==> src/rtl/nano_fetch_unit.sv <==
// nano_fetch_unit: NanoRisc fetch stage. Reads the word at the PC, hands it to decode, and writes back PC+1 or a redirect target.
// Build macro PREFETCH_BUF_EN replaces the single holding register with a 2-entry prefetch FIFO.
module nano_fetch_unit #(
  parameter int ADDR_W  = 8,
  parameter int INSTR_W = 8
) (
  input  logic               clock,
  input  logic               reset_n,
  input  logic               run,
  input  logic [ADDR_W-1:0]  pc_value,
  output logic               pc_write,
  output logic [ADDR_W-1:0]  pc_next,
  output logic               mem_req,
  output logic [ADDR_W-1:0]  mem_addr,
  input  logic               mem_ack,
  input  logic [INSTR_W-1:0] mem_rdata,
  input  logic               redirect,
  input  logic [ADDR_W-1:0]  redirect_addr,
  output logic [INSTR_W-1:0] instr,
  output logic               instr_valid,
  input  logic               instr_ready
);

  typedef enum logic [1:0] {IDLE = 2'd0, FETCH = 2'd1, HOLD = 2'd2} state_e;

  state_e              state_q, state_d;
  logic                mem_req_q, mem_req_d;
  logic [ADDR_W-1:0]   mem_addr_q, mem_addr_d;
  logic                pc_write_q, pc_write_d;
  logic [ADDR_W-1:0]   pc_next_q, pc_next_d;
  logic [INSTR_W-1:0]  instr_q, instr_d;
  logic                instr_valid_q, instr_valid_d;
  logic [ADDR_W-1:0]   fwd_pc_s;

  assign pc_write    = pc_write_q;
  assign pc_next     = pc_next_q;
  assign mem_req     = mem_req_q;
  assign mem_addr    = mem_addr_q;
  assign instr       = instr_q;
  assign instr_valid = instr_valid_q;

  // The PC register lags its write strobe by a cycle, so forward the value being written.
  assign fwd_pc_s = pc_write_q ? pc_next_q : pc_value;

`ifdef PREFETCH_BUF_EN
  logic [INSTR_W-1:0]  spare_q, spare_d;
  logic                spare_valid_q, spare_valid_d;
  logic                pop_s, push_s, free_s;

  assign pop_s  = instr_valid_q & instr_ready;
  assign push_s = (state_q == FETCH) & mem_req_q & mem_ack;
  assign free_s = ~(instr_valid_q & spare_valid_q & ~pop_s);

  // Next-state logic: FIFO head in instr_q, second entry in spare_q
  always_comb begin
    state_d       = state_q;
    mem_req_d     = 1'b0;
    mem_addr_d    = mem_addr_q;
    pc_write_d    = 1'b0;
    pc_next_d     = pc_next_q;
    instr_d       = instr_q;
    instr_valid_d = instr_valid_q;
    spare_d       = spare_q;
    spare_valid_d = spare_valid_q;
    if (redirect) begin
      pc_write_d    = 1'b1;
      pc_next_d     = redirect_addr;
      instr_valid_d = 1'b0;
      spare_valid_d = 1'b0;
      state_d       = run ? FETCH : IDLE;
    end else begin
      if (pop_s) begin
        if (spare_valid_q) begin
          instr_d       = spare_q;
          spare_d       = mem_rdata;
          spare_valid_d = push_s;
        end else if (push_s) begin
          instr_d = mem_rdata;
        end else begin
          instr_valid_d = 1'b0;
        end
      end else if (push_s) begin
        if (instr_valid_q) begin
          spare_d       = mem_rdata;
          spare_valid_d = 1'b1;
        end else begin
          instr_d       = mem_rdata;
          instr_valid_d = 1'b1;
        end
      end else begin
        instr_valid_d = instr_valid_q;
      end
      case (state_q)
        IDLE: begin
          if (run && free_s) begin
            state_d    = FETCH;
            mem_req_d  = 1'b1;
            mem_addr_d = fwd_pc_s;
          end else begin
            state_d = IDLE;
          end
        end
        FETCH: begin
          if (mem_req_q) begin
            if (mem_ack) begin
              pc_write_d = 1'b1;
              pc_next_d  = mem_addr_q + ADDR_W'(1);
            end else begin
              mem_req_d = 1'b1;
            end
          end else if (!run) begin
            state_d = IDLE;
          end else if (free_s) begin
            mem_req_d  = 1'b1;
            mem_addr_d = fwd_pc_s;
          end else begin
            mem_req_d = 1'b0;
          end
        end
        default: state_d = IDLE;
      endcase
    end
  end

  // Second FIFO entry
  always_ff @(posedge clock or negedge reset_n) begin
    if (!reset_n) begin
      spare_q       <= {INSTR_W{1'b0}};
      spare_valid_q <= 1'b0;
    end else begin
      spare_q       <= spare_d;
      spare_valid_q <= spare_valid_d;
    end
  end
`else
  // Next-state logic: one word outstanding, held in instr_q until decode takes it
  always_comb begin
    state_d       = state_q;
    mem_req_d     = 1'b0;
    mem_addr_d    = mem_addr_q;
    pc_write_d    = 1'b0;
    pc_next_d     = pc_next_q;
    instr_d       = instr_q;
    instr_valid_d = instr_valid_q;
    if (redirect) begin
      pc_write_d    = 1'b1;
      pc_next_d     = redirect_addr;
      instr_valid_d = 1'b0;
      state_d       = run ? FETCH : IDLE;
    end else begin
      case (state_q)
        IDLE: begin
          if (run) begin
            state_d    = FETCH;
            mem_req_d  = 1'b1;
            mem_addr_d = fwd_pc_s;
          end else begin
            state_d = IDLE;
          end
        end
        FETCH: begin
          if (mem_req_q && mem_ack) begin
            instr_d       = mem_rdata;
            instr_valid_d = 1'b1;
            pc_write_d    = 1'b1;
            pc_next_d     = mem_addr_q + ADDR_W'(1);
            state_d       = HOLD;
          end else begin
            mem_req_d  = 1'b1;
            mem_addr_d = mem_req_q ? mem_addr_q : fwd_pc_s;
          end
        end
        HOLD: begin
          if (instr_ready) begin
            instr_valid_d = 1'b0;
            if (run) begin
              state_d    = FETCH;
              mem_req_d  = 1'b1;
              mem_addr_d = fwd_pc_s;
            end else begin
              state_d = IDLE;
            end
          end else begin
            state_d = HOLD;
          end
        end
        default: state_d = IDLE;
      endcase
    end
  end
`endif

  // State and registered outputs
  always_ff @(posedge clock or negedge reset_n) begin
    if (!reset_n) begin
      state_q       <= IDLE;
      mem_req_q     <= 1'b0;
      mem_addr_q    <= {ADDR_W{1'b0}};
      pc_write_q    <= 1'b0;
      pc_next_q     <= {ADDR_W{1'b0}};
      instr_q       <= {INSTR_W{1'b0}};
      instr_valid_q <= 1'b0;
    end else begin
      state_q       <= state_d;
      mem_req_q     <= mem_req_d;
      mem_addr_q    <= mem_addr_d;
      pc_write_q    <= pc_write_d;
      pc_next_q     <= pc_next_d;
      instr_q       <= instr_d;
      instr_valid_q <= instr_valid_d;
    end
  end

endmodule

==> config.mk <==
export PLATFORM = ihp-sg13g2
export DESIGN_NAME = nano_fetch_unit
export DESIGN_NICKNAME = d
export VERILOG_FILES = /design/src/rtl/nano_fetch_unit.sv
export SDC_FILE = /design/constraint.sdc
export NUM_CORES = 1
export LEC_CHECK = 0
export ABC_AREA = 1
export BUFFER_PORTS_ARGS = -buffer_cell sg13g2_buf_2
export CAP_MARGIN = 20
export CORE_ASPECT_RATIO = 1.1
export CORE_MARGIN = 25
export CORE_UTILIZATION = 50
export DETAILED_ROUTE_END_ITERATION = 8
export PLACE_DENSITY = 0.81
export SYNTH_ARGS = -nofsm -noshare
export SYNTH_HDL_FRONTEND = slang
export SYNTH_SLANG_ARGS = --single-unit
==> constraint.sdc <==
create_clock -name clock -period 1.4 [get_ports clock]
set_input_delay 0.42 -clock clock [delete_from_list [all_inputs] [get_ports clock]]
set_output_delay 0.42 -clock clock [all_outputs]
set_load 0.01 [all_outputs]
=== Yosys cells after proc, flatten, opt, wreduce, memory -nomap -nowiden ===
Cells that the tools add are included.

* Bits in registers: 29
* Input port bits: 30
* Output and inout port bits: 27

* Add/sub/neg operators: 1
* Equality and inequality tests: 7
* Mux-type cells: 26
* Bitwise gates (word level): 1
* Reductions and logical operators: 10

{| class="wikitable"
|+ Operator list
! kind !! count
|-
| $mux 8 || 8
|-
| $pmux 8 s3 || 1
|-
| $mux 1 || 11
|-
| $add 8x1->8 const B || 1
|-
| $mux 2 || 3
|-
| $ne 2x2->1 const B || 3
|-
| $ne 3x3->1 const B || 2
|-
| $pmux 2 s3 || 1
|-
| $reduce_and 3->1 || 2
|-
| $reduce_bool 3->1 || 2
|-
| $reduce_and 5->1 || 1
|-
| $reduce_bool 2->1 || 2
|-
| $pmux 1 s3 || 1
|-
| $eq 2x1->1 const B || 1
|-
| $eq 2x2->1 const B || 1
|-
| $logic_not 2->1 || 1
|-
| $pmux 1 s2 || 1
|-
| $reduce_and 2->1 || 1
|-
| $logic_and 1x1->1 || 1
|-
| $not 1->1 || 1
|}

=== Logic depth before layout (Yosys ltp) ===
Gate-level depths: netlist of the first run.

* Depth after elaboration: 4
* Gate-level depth with buffers: 9
* Depth with buffers taken out: 9

=== Least setup slack after synthesis of the first run ===
No wires, ideal clock.

* Path kind: input -> register
* Start: in mem_ack
* End: reg mem_addr_q[0] (netlist: mem_addr[0])
* Library setup time: 0.120 ns
* Arrival time: 1.032 ns
* Slack: 0.248 ns
* Stages on the path: 7
* Buffers on the path: 0
* Path through: and3_1 -> nor2_2 -> inv_4 -> a21oi_2 -> nand2_2 -> nand2_1 -> nand2_1

* Longest elaborated chain between the ends: 3

{| class="wikitable"
|+ RTL lines
! what !! RTL line !! RTL
|-
| start: declaration || 15 || <nowiki>input logic mem_ack,</nowiki>
|-
| $logic_and 1x1->1 || 162 || <nowiki>if (mem_req_q && mem_ack) begin</nowiki>
|-
| $ne 2x2->1 (no source line) || -- ||
|-
| $reduce_and 5->1 (no source line) || -- ||
|-
| end signal: assignment || 198 || <nowiki>mem_addr_q <= {ADDR_W{1'b0}};</nowiki>
|-
| end signal: assignment || 206 || <nowiki>mem_addr_q <= mem_addr_d;</nowiki>
|-
| end: declaration || 28 || <nowiki>logic [ADDR_W-1:0] mem_addr_q, mem_addr_d;</nowiki>
|}

No other way between the ends.
A chain may end at the register's enable or synchronous reset.

=== Worst setup path after layout of the first run ===
* Start: reg state_q[0]
* End: reg mem_addr_q[5] (netlist: mem_addr[5])

* Longest elaborated chain between the ends: 3
* Elaborated cells between the ends (all ways): 9
* Classes of those cells: 5 x eq/ne; 1 x mux; 3 x reduce/logical

{| class="wikitable"
|+ RTL lines
! what !! RTL line !! RTL
|-
| start: declaration || 26 || <nowiki>state_e state_q, state_d;</nowiki>
|-
| start signal: assignment || 204 || <nowiki>state_q <= state_d;</nowiki>
|-
| $eq 2x1->1, or another cell as far along || 151 || <nowiki>case (state_q)</nowiki>
|-
| $ne 2x2->1 (no source line) or $reduce_bool 3->1 (tied branches) || -- ||
|-
| $reduce_and 5->1 (no source line) || -- ||
|}

Parallel ways exist; a longest one is shown, timed or not.

==> flow_summary_export.csv, run 1 <==
group,metric,value,unit
clock_tree,clk_latency,0.22,ns
timing,worstMarginPinSlew,0.361,ns
placement,place_congestion,0.532,
power_and_ir_drop,power_density,760,nW/um^2
timing,drv_fanout,0,
timing,grt_setup_unrepaired,"false",
route,route.antenna.remaining_nets,0,
logic_synthesis,ys_dominant_reg_cell,"sg13g2_dfrbpq_1",
logic_synthesis,ys_warn_count,1,
worst_setup_path,crit_fanout,8,
clock_tree,cts-hold-fix-buffers,0,
power_and_ir_drop,net_switching_fraction_of_the_power,0.233,
grt,grt_first_pass_wirelength,9620,um
floorplan,floorplan.initialDensity,0.526,
clock_tree,htreeDepth,3,
floorplan,placement_rows,19,
cells_and_area,final_layout_size_suffix_gt1_frac,0.329,
logic_synthesis,synthesis.area_per_instance,17.6,um^2
floorplan,height_of_the_chip,125,um
timing,fin_tns_setup,0,ns
grt,grt_antenna_before_repair,0,
grt,largest_net_degree_at_the_start_of_global_routing,9,
clock_tree,num_cts_buffers,9,
floorplan,taps,0,
clock_tree,clock_pin_slew_on_the_worst_setup_and_hold_paths,0.04,ns
logic_synthesis,post_syn_area,2540,um^2
worst_setup_path,timing.critical_path.to_type,"register",
worst_setup_path,critPathKind,"register to register",
route,wl_metal2,3640,um
cells_and_area,area_growth,28.0,%
power_and_ir_drop,power.switching,575,uW
power_and_ir_drop,power.sequential.fraction,0.615,
logic_synthesis,synth-compound-area-share,0.0678,
grt,vias_in_the_first_global_route,1334,
power_and_ir_drop,intPower,1900,uW
clock_tree,clockBufferDepth,2,
clock_tree,tritoncts,"done",
route,metal4RoutedLength,136,um
route,highest_layer,"Metal4",
power_and_ir_drop,power_frac_clock,0.177,
logic_synthesis,muxShareOfSynthArea,0.107,
grt,gr-total-overflow,0,
timing,clock_skew,0.00351,ns
power_and_ir_drop,leakagePower,0.118,uW
route,route.detailed.drc,0,
floorplan,die_width,118,um
status,outcome,"finished clean",
floorplan,io_pins,57,
floorplan,core_area,4830,um^2
timing,worst_slew_margin_rel,0.856,
route,detailroute.via_count,1260,
logic_synthesis,ys_seq_elements,29,
worst_setup_path,crit_required,1.50,ns
logic_synthesis,synth_cell_type_count,23,
clock_tree,clkSinkCount,29,
placement,dp_hpwl,5190,um
placement,io_buffer_count,56,
clock_tree,post-cts-setup-buffer-count,0,
worst_setup_path,crit_arrival,1.30,ns
timing,finalHoldViolations,0,
timing,fin_crit,1.20,ns
logic_synthesis,seq_area_frac_synth,0.559,
route,drt_first_iter_violations,86,
worst_hold_path,min-delay-path-class,"register to register",
timing,max_freq,833,MHz
logic_synthesis,post_synth_and_or_nand_nor_area_fraction,0.210,
power_and_ir_drop,ir_worst_vdd,0.00469,V
timing,finalCritPeriodShare,0.857,
floorplan,dieArea,14700,um^2
logic_synthesis,synth_comb_area_leader,"simple AND/OR/NAND/NOR gates",
cells_and_area,num-nets-final,248,
logic_synthesis,synth_nets,174,
route,detailedRoute.firstPassIterationCount,4,
run,drv.max_cap_violation_count,0,
route,routed_wire_length_per_instance,29.2,um
route,detail_route.vias_per_cell,5.75,
timing,setup-violations-final,0,
logic_synthesis,post_synth_xor_area_fraction,0.0114,
cells_and_area,final_util,0.674,
timing,slew_viol_final,0,
route,metal3RoutedLength,2620,um
power_and_ir_drop,p_comb_frac,0.208,
route,drt-total-wl,6390,um
cells_and_area,antenna_cells,0,
clock_tree,clock-root-buffer,"sg13g2_buf_4",
logic_synthesis,syn_inst,144,
grt,track_usage,0.0619,
placement,postPlaceCellArea,3100,um^2
worst_setup_path,start_kind,"register",
cells_and_area,postLayoutCellArea,3250,um^2
layer usage:
metal,vias up,global-route usage
Metal1,658,-
Metal2,574,0.166
Metal3,28,0.0908
Metal4,0,0
Metal5,-,0
cell usage in the layout (no fill, tap or decap):
| cell type | n |
|---|---|
| sg13g2_a21oi_1 | 4 |
| sg13g2_a21oi_2 | 1 |
| sg13g2_nand3b_1 | 1 |
| sg13g2_nor3_2 | 1 |
| sg13g2_nor2_2 | 2 |
| sg13g2_nand2b_1 | 2 |
| sg13g2_nor2_1 | 2 |
| sg13g2_nor2b_1 | 1 |
| sg13g2_a21o_1 | 2 |
| sg13g2_nand3_1 | 19 |
| sg13g2_o21ai_1 | 7 |
| sg13g2_mux2_1 | 15 |
| sg13g2_nand4_1 | 1 |
| sg13g2_inv_4 | 2 |
| sg13g2_nand2_1 | 32 |
| sg13g2_and3_1 | 1 |
| sg13g2_dfrbpq_1 | 29 |
| sg13g2_buf_2 | 56 |
| sg13g2_buf_4 | 9 |
| sg13g2_inv_1 | 14 |
| sg13g2_a22oi_1 | 3 |
| sg13g2_buf_1 | 11 |
| sg13g2_nor3_1 | 1 |
| sg13g2_nand2_2 | 1 |
| sg13g2_xnor2_1 | 2 |
synthesized netlist by cell type, types with 2 or more instances:
master | count | area, um^2
sg13g2_dfrbpq_1 | 29 | 1420
sg13g2_a21oi_1 | 4 | 36.3
sg13g2_nand2_1 | 32 | 232
sg13g2_nor2_1 | 2 | 14.5
sg13g2_a21o_1 | 2 | 25.4
sg13g2_xnor2_1 | 2 | 29.0
sg13g2_inv_4 | 2 | 21.8
sg13g2_nor3_1 | 2 | 18.1
sg13g2_mux2_1 | 15 | 272
sg13g2_nand3_1 | 19 | 172
sg13g2_nand2b_1 | 2 | 18.1
sg13g2_inv_1 | 11 | 59.9
sg13g2_o21ai_1 | 7 | 63.5
sg13g2_a22oi_1 | 3 | 32.5
sg13g2_nor2_2 | 2 | 21.8
sg13g2_buf_1 | 3 | 21.8
critical path: stages (launching register included):
cell	delay, ns
sg13g2_dfrbpq_1	0.22
sg13g2_inv_4	0.05
sg13g2_nor2_2	0.07
sg13g2_inv_1	0.06
sg13g2_o21ai_1	0.31
sg13g2_nand2_2	0.24
sg13g2_nand2_1	0.08
sg13g2_nand2_1	0.06
layout make-up:
cell class                      count  area (um^2)
Fill cell                         242         1570
Clock inverter                      3         16.3
Timing Repair Buffer               67          588
Multi-Input combinational cell     98         1010
Sequential cell                    29         1420
Clock buffer                        9          131
Inverter                           13         81.6
what timing repair did:
| item | 4_1_cts | 5_1_grt |
|---|---|---|
| setup endpoints to repair | 0 | 1 |
| endpoints found under the hold margin | 0 | 0 |
| gates resized for setup | 0 | 1 |
logic make-up (layout without fill, tap and decap cells):
| group | after synthesis | in the layout |
|---|---|---|
| multiplexers | 15 | 15 |
| AO/OA/AOI/OAI | 17 | 17 |
| AND/OR/NAND/NOR | 64 | 64 |
| flip-flops | 29 | 29 |
| buffers and inverters | 17 | 92 |
| XOR/XNOR | 2 | 2 |
stage by stage:
stage / hold WS (ns) / total power [uW] / setup WS, ns / std cells
floorplan: 0.302 / 1750 / 0.248 / 144
global placement: 0.291 / 2010 / 0.124 / 207
detailed placement: 0.308 / 2040 / 0.0579 / 207
CTS: 0.321 / 2480 / 0.168 / 219
global route: 0.340 / 2590 / 0.0930 / 219
finish: 0.321 / 2470 / 0.200 / 219
flip-flops by register name, indices dropped and copies added (netlist names):
name,count
instr,8
pc_next,8
state_q,2
instr_valid,1
mem_addr,8
mem_req,1
pc_write,1
power groups by stage:
stage          Combinational [uW]  Clock [uW]  Sequential (uW)
5_1_grt                       565         481             1540
6_report                      514         438             1520
2_1_floorplan                 210           0             1540
4_1_cts                       518         442             1520
3_3_place_gp                  496           0             1510
3_5_place_dp                  514           0             1530
worst paths after layout:
path	cells after the start	slack (ns)	end	startpoint
setup / recovery	7	0.20	mem_addr[5]$_DFFE_PN0P_	state_q[0]$_DFFE_PN0P_
hold / removal	2	0.32	mem_addr[2]$_DFFE_PN0P_	mem_addr[2]$_DFFE_PN0P_
setup reg to reg	7	0.20	mem_addr[5]$_DFFE_PN0P_	state_q[0]$_DFFE_PN0P_
hold reg to reg	2	0.32	mem_addr[2]$_DFFE_PN0P_	mem_addr[2]$_DFFE_PN0P_
max in group asynchronous	2	0.64	mem_addr[0]$_DFFE_PN0P_	reset_n
min in group asynchronous	1	0.45	mem_req$_DFF_PN0_	reset_n
(Power assumes the default switching activity.)
==> inputs of run 2 (changes only) <==
--- a/config.mk
+++ b/config.mk
@@ -13,6 +13,7 @@
 export CORE_UTILIZATION = 50
 export DETAILED_ROUTE_END_ITERATION = 8
 export PLACE_DENSITY = 0.81
+export RECOVER_POWER = 25
 export SYNTH_ARGS = -nofsm -noshare
 export SYNTH_HDL_FRONTEND = slang
 export SYNTH_SLANG_ARGS = --single-unit
==> run 2 against run 1 <==
  * Non-clock buffer count unchanged
  * Combinational power about the same
  * Sequential power barely moved
  * Critical path type unchanged
  * Largest cell class unchanged
  * Highest routed layer is now Metal5
==> flow_summary_export.csv, run 2 (synthesis gave the netlist of run 1 again) <==
group,metric,value,unit
timing,max_freq,838,MHz
placement,place_congestion,0.532,
grt,gr-total-overflow,0,
worst_setup_path,start_kind,"register",
placement,io_buffer_count,56,
floorplan,io_pins,57,
floorplan,die_width,118,um
clock_tree,clkSinkCount,29,
worst_setup_path,setup.reg_to_reg.worst_slack,0.21,ns
worst_setup_path,crit_required,1.50,ns
power_and_ir_drop,leakagePower,0.118,uW
timing,fin_crit,1.19,ns
floorplan,dieArea,14700,um^2
worst_setup_path,reg2reg_to,"mem_addr[5]$_DFFE_PN0P_",
worst_setup_path,rr_worst_depth,7,
grt,grt_first_pass_wirelength,9620,um
timing,setup-violations-final,0,
route,route.antenna.remaining_nets,0,
clock_tree,tritoncts,"done",
worst_hold_path,worstHoldStart,"instr[2]$_DFFE_PN0P_",
route,drt_first_iter_violations,91,
timing,clock_skew,0.00389,ns
timing,grt_setup_unrepaired,"false",
timing,fin_tns_setup,0,ns
floorplan,height_of_the_chip,125,um
clock_tree,clk_latency,0.22,ns
clock_tree,clock_pin_slew_on_the_worst_setup_and_hold_paths,0.04,ns
cells_and_area,postLayoutCellArea,3250,um^2
timing,finalCritPeriodShare,0.853,
route,drt-total-wl,6380,um
worst_setup_path,critical_path.reg2reg.startpoint,"state_q[0]$_DFFE_PN0P_",
worst_hold_path,hold_end,"instr[2]$_DFFE_PN0P_",
cells_and_area,commonest_cells_after_routing_fill_and_taps_aside,"55 x sg13g2_buf_2, 32 x sg13g2_nand2_1, 29 x sg13g2_dfrbpq_1",
grt,largest_net_degree_at_the_start_of_global_routing,9,
worst_hold_path,min-delay-path-class,"register to register",
floorplan,taps,0,
floorplan,placement_rows,19,
run,drv.max_cap_violation_count,0,
cells_and_area,final_layout_size_suffix_gt1_frac,0.320,
status,outcome,"finished clean",
power_and_ir_drop,power_density,761,nW/um^2
route,routed_wire_length_per_instance,29.1,um
timing,worst_slew_margin_rel,0.854,
floorplan,core_area,4830,um^2
clock_tree,post-cts-setup-buffer-count,0,
placement,postPlaceCellArea,3100,um^2
floorplan,floorplan.initialDensity,0.526,
worst_setup_path,timing.critical_path.to_type,"register",
cells_and_area,mostFrequentLayoutCell,"sg13g2_buf_2",
cells_and_area,num-nets-final,248,
clock_tree,cts-hold-fix-buffers,0,
grt,grt_antenna_before_repair,0,
cells_and_area,final_util,0.673,
timing,finalHoldViolations,0,
clock_tree,clockBufferDepth,2,
clock_tree,num_cts_buffers,9,
power_and_ir_drop,total_power,2470,uW
worst_hold_path,timing.hold.worst_path_depth,1,
worst_setup_path,critPathKind,"register to register",
clock_tree,clock-root-buffer,"sg13g2_buf_4",
clock_tree,htreeDepth,3,
grt,track_usage,0.0619,
timing,worstMarginPinSlew,0.366,ns
grt,vias_in_the_first_global_route,1334,
placement,dp_hpwl,5190,um
worst_setup_path,crit_fanout,8,
cells_and_area,area_growth,27.8,%
timing,drv_fanout,0,
cells_and_area,antenna_cells,0,
power_and_ir_drop,ir_worst_vdd,0.00469,V
route,detail_route.vias_per_cell,5.80,
route,detailedRoute.firstPassIterationCount,4,
worst_setup_path,crit_arrival,1.29,ns
timing,fin_worst_hold_slack,0.321,ns
timing,slew_viol_final,0,
route,route.detailed.drc,0,
route,detailroute.via_count,1270,
run 2: changes by cell type in the layout (fill, tap and decap cells not counted):
cell and delta:
sg13g2_nor2_1 +1, sg13g2_buf_1 +1, sg13g2_buf_2 -1, sg13g2_nor2_2 -1
run 2: cell type report:
| cell class | instances | area (um^2) |
|---|---|---|
| multi-input combinational | 98 | 1010 |
| clock inverter | 3 | 16.3 |
| fill | 244 | 1580 |
| inverter | 13 | 81.6 |
| clock buffer | 9 | 131 |
| sequential | 29 | 1420 |
| timing repair buffer | 67 | 586 |
run 2: timing repair:
| action | 4_1_cts | 5_1_grt |
|---|---|---|
| endpoints found under the setup margin | 0 | 1 |
| endpoints found under the hold margin | 0 | 0 |
| resized for setup | 0 | 1 |
run 2: how the worst max path moves through the flow:
| stage | startpoint | to | slack, ns | depth (start not counted) |
|---|---|---|---|---|
| after floorplan | mem_ack | mem_addr[0]$_DFFE_PN0P_ | 0.25 | 7 |
| after global placement | instr_ready | mem_addr[7]$_DFFE_PN0P_ | 0.12 | 7 |
| after detailed placement | instr_ready | mem_addr[5]$_DFFE_PN0P_ | 0.06 | 7 |
| after CTS | mem_addr[0]$_DFFE_PN0P_ | pc_next[7]$_DFFE_PN0P_ | 0.17 | 7 |
| after global routing | state_q[1]$_DFFE_PN0P_ | mem_addr[0]$_DFFE_PN0P_ | 0.09 | 7 |
| final | state_q[0]$_DFFE_PN0P_ | mem_addr[5]$_DFFE_PN0P_ | 0.21 | 7 |
run 2: critical path: stages (launching register included):
cell             delay [ns]
sg13g2_dfrbpq_1        0.22
sg13g2_inv_4           0.05
sg13g2_nor2_2          0.06
sg13g2_inv_1           0.06
sg13g2_o21ai_1         0.31
sg13g2_nand2_2         0.24
sg13g2_nand2_1         0.08
sg13g2_nand2_1         0.06
run 2: report_power, final:
part	internal, uW	total, uW	switching [uW]
clock network	241	439	198
registers	1400	1520	119
logic	254	513	258
total	1900	2470	576
run 2: through the flow:
stage,setup slack [ns],std cells
detailed placement,0.0579,207
CTS,0.168,219
finish,0.206,219
global placement,0.124,207
floorplan,0.248,144
global route,0.0930,219
run 2: routing by layer:
| metal | routed length [um] | up-vias | part of all wire | track usage |
|---|---|---|---|---|
| Metal3 | 2610 | 29 | 0.41 | 0.0908 |
| Metal2 | 3600 | 581 | 0.57 | 0.166 |
| Metal5 | 6 | - | 0.00094 | 0 |
| Metal1 | - | 658 | - | - |
| Metal4 | 159 | 2 | 0.025 | 0 |
==> inputs of run 3 (changes only) <==
==> constraint.sdc (replaced) <==
create_clock -name clock -period 1.4 [get_ports clock]
set_input_delay 0.28 -clock clock [delete_from_list [all_inputs] [get_ports clock]]
set_output_delay 0.28 -clock clock [all_outputs]
set_load 0.01 [all_outputs]
==> run 3 against run 2 <==
  * Combinational power fell by 3%
  * Die area is the same
  * Worst setup slack improved by 0.023 ns
  * Critical endpoint is now pc_next[7]$_DFFE_PN0P_
  * Clock-buffer cell count stayed put
==> flow_summary_export.csv, run 3 (synthesis gave the netlist of run 1 again) <==
group,metric,value,unit
route,metal4RoutedLength,99,um
timing,finalHoldViolations,0,
worst_setup_path,setup_crit_start,"mem_addr[0]$_DFFE_PN0P_",
clock_tree,num_cts_buffers,9,
placement,place_congestion,0.527,
floorplan,height_of_the_chip,125,um
clock_tree,htreeDepth,3,
timing,max_freq,854,MHz
grt,gr-total-overflow,0,
worst_setup_path,crit_arrival,1.27,ns
worst_setup_path,start_kind,"register",
cells_and_area,final_util,0.670,
grt,grt_antenna_before_repair,0,
clock_tree,clkSinkCount,29,
route,detailroute.via_count,1236,
power_and_ir_drop,power_density,758,nW/um^2
cells_and_area,postLayoutCellArea,3240,um^2
cells_and_area,final_layout_size_suffix_gt1_frac,0.321,
timing,setup-violations-final,0,
clock_tree,clock_pin_slew_on_the_worst_setup_and_hold_paths,0.04,ns
clock_tree,clock-root-buffer,"sg13g2_buf_4",
worst_setup_path,timing.critical_path.to_type,"register",
worst_setup_path,critPathKind,"register to register",
floorplan,die_width,118,um
route,wl_metal2,3510,um
timing,finalCritPeriodShare,0.836,
placement,postPlaceCellArea,3090,um^2
cells_and_area,antenna_cells,0,
grt,grt_first_pass_wirelength,9110,um
cells_and_area,mostFrequentLayoutCell,"sg13g2_buf_2",
route,route.detailed.drc,0,
route,metal3RoutedLength,2440,um
power_and_ir_drop,power.sequential.fraction,0.618,
floorplan,placement_rows,19,
timing,worst_slew_margin_rel,0.891,
worst_hold_path,worstHoldStart,"mem_rdata[1]",
cells_and_area,commonest_cells_after_routing_fill_and_taps_aside,"55 x sg13g2_buf_2, 32 x sg13g2_nand2_1, 29 x sg13g2_dfrbpq_1",
placement,dpl.cell_count,206,
route,drt_first_iter_violations,77,
clock_tree,ctsResizeCount,0,
route,routed_wire_length_per_instance,27.7,um
worst_setup_path,crit_fanout,6,
floorplan,taps,0,
run,drv.max_cap_violation_count,0,
clock_tree,clk_latency,0.21,ns
grt,track_usage,0.0587,
route,detail_route.vias_per_cell,5.67,
timing,grt_setup_unrepaired,"false",
clock_tree,clockBufferDepth,2,
status,outcome,"finished clean",
power_and_ir_drop,power.switching,558,uW
timing,drv_fanout,0,
power_and_ir_drop,net_switching_fraction_of_the_power,0.227,
power_and_ir_drop,leakagePower,0.120,uW
route,detailedRoute.firstPassIterationCount,4,
placement,dp_hpwl,4880,um
route,drt-total-wl,6050,um
grt,vias_in_the_first_global_route,1340,
timing,fin_tns_setup,0,ns
clock_tree,post-cts-setup-buffer-count,0,
power_and_ir_drop,p_comb_frac,0.204,
cells_and_area,fill_cells,234,
power_and_ir_drop,intPower,1900,uW
timing,worstMarginPinSlew,0.273,ns
floorplan,io_pins,57,
timing,slew_viol_final,0,
floorplan,floorplan.initialDensity,0.526,
clock_tree,tritoncts,"done",
timing,fin_crit,1.17,ns
worst_setup_path,critical_path.reg2reg.startpoint,"mem_addr[0]$_DFFE_PN0P_",
floorplan,core_area,4830,um^2
route,route.antenna.remaining_nets,0,
timing,clock_skew,0.00300,ns
power_and_ir_drop,power_frac_clock,0.178,
cells_and_area,num-nets-final,247,
cells_and_area,final_cell_count_no_fill,218,
grt,largest_net_degree_at_the_start_of_global_routing,9,
power_and_ir_drop,ir_worst_vdd,0.00606,V
power_and_ir_drop,total_power,2450,uW
cells_and_area,area_growth,27.4,%
worst_hold_path,min-delay-path-class,"input pin to register",
floorplan,dieArea,14700,um^2
worst_setup_path,crit_required,1.50,ns
placement,io_buffer_count,56,
clock_tree,cts-hold-fix-buffers,0,
==> run 3: cell count changes in the layout (fill, tap and decap cells not counted), sizes merged <==
cell and delta:
buf -1
==> run 3: worst max-delay path: stages, from the launching register on <==
cell and delay, ns:
sg13g2_dfrbpq_1 0.25, sg13g2_nand3_1 0.18, sg13g2_nor3_1 0.26, sg13g2_nand3_1 0.16, sg13g2_nand2_1 0.06, sg13g2_nand3_1 0.07, sg13g2_nand2_1 0.04, sg13g2_nand2_1 0.04
==> run 3: cell type report <==
cell class                      instances  area, um^2  area share
Sequential cell                        29        1420       0.439
Clock inverter                          3        16.3     0.00505
Multi-Input combinational cell         98        1010       0.311
Inverter                               13        81.6      0.0252
Timing Repair Buffer                   66         579       0.179
Clock buffer                            9         131      0.0404
==> run 3: worst paths after layout <==
| path | endpoint | depth (start not counted) | slack [ns] |
|---|---|---|---|
| max | pc_next[7]$_DFFE_PN0P_ | 7 | 0.23 |
| min | instr[1]$_DFFE_PN0P_ | 2 | 0.26 |
| max reg2reg | pc_next[7]$_DFFE_PN0P_ | 7 | 0.23 |
| min reg2reg | mem_addr[3]$_DFFE_PN0P_ | 2 | 0.31 |
| max in group asynchronous | pc_next[3]$_DFFE_PN0P_ | 2 | 0.71 |
| min in group asynchronous | mem_req$_DFF_PN0_ | 1 | 0.39 |
==> run 3: through the flow <==
| step | setup slack (ns) | hold WS, ns |
|---|---|---|
| after floorplan | 0.388 | 0.302 |
| after global placement | 0.277 | 0.290 |
| after detailed placement | 0.220 | 0.298 |
| after CTS | 0.239 | 0.249 |
| after global routing | 0.0438 | 0.242 |
| final | 0.229 | 0.257 |
==> run 3: per-layer routing <==
layer,share of wire,GRT usage
Metal2,0.58,0.156
Metal5,0,0
Metal4,0.016,0
Metal3,0.40,0.0871
==> run 3: power by group through the flow <==
| stage | Clock [uW] | Combinational, uW | Sequential (uW) |
|---|---|---|---|
| floorplan | 0 | 210 | 1540 |
| global placement | 0 | 495 | 1520 |
| detailed placement | 0 | 505 | 1530 |
| CTS | 446 | 509 | 1520 |
| global route | 487 | 554 | 1540 |
| finish | 437 | 500 | 1520 |
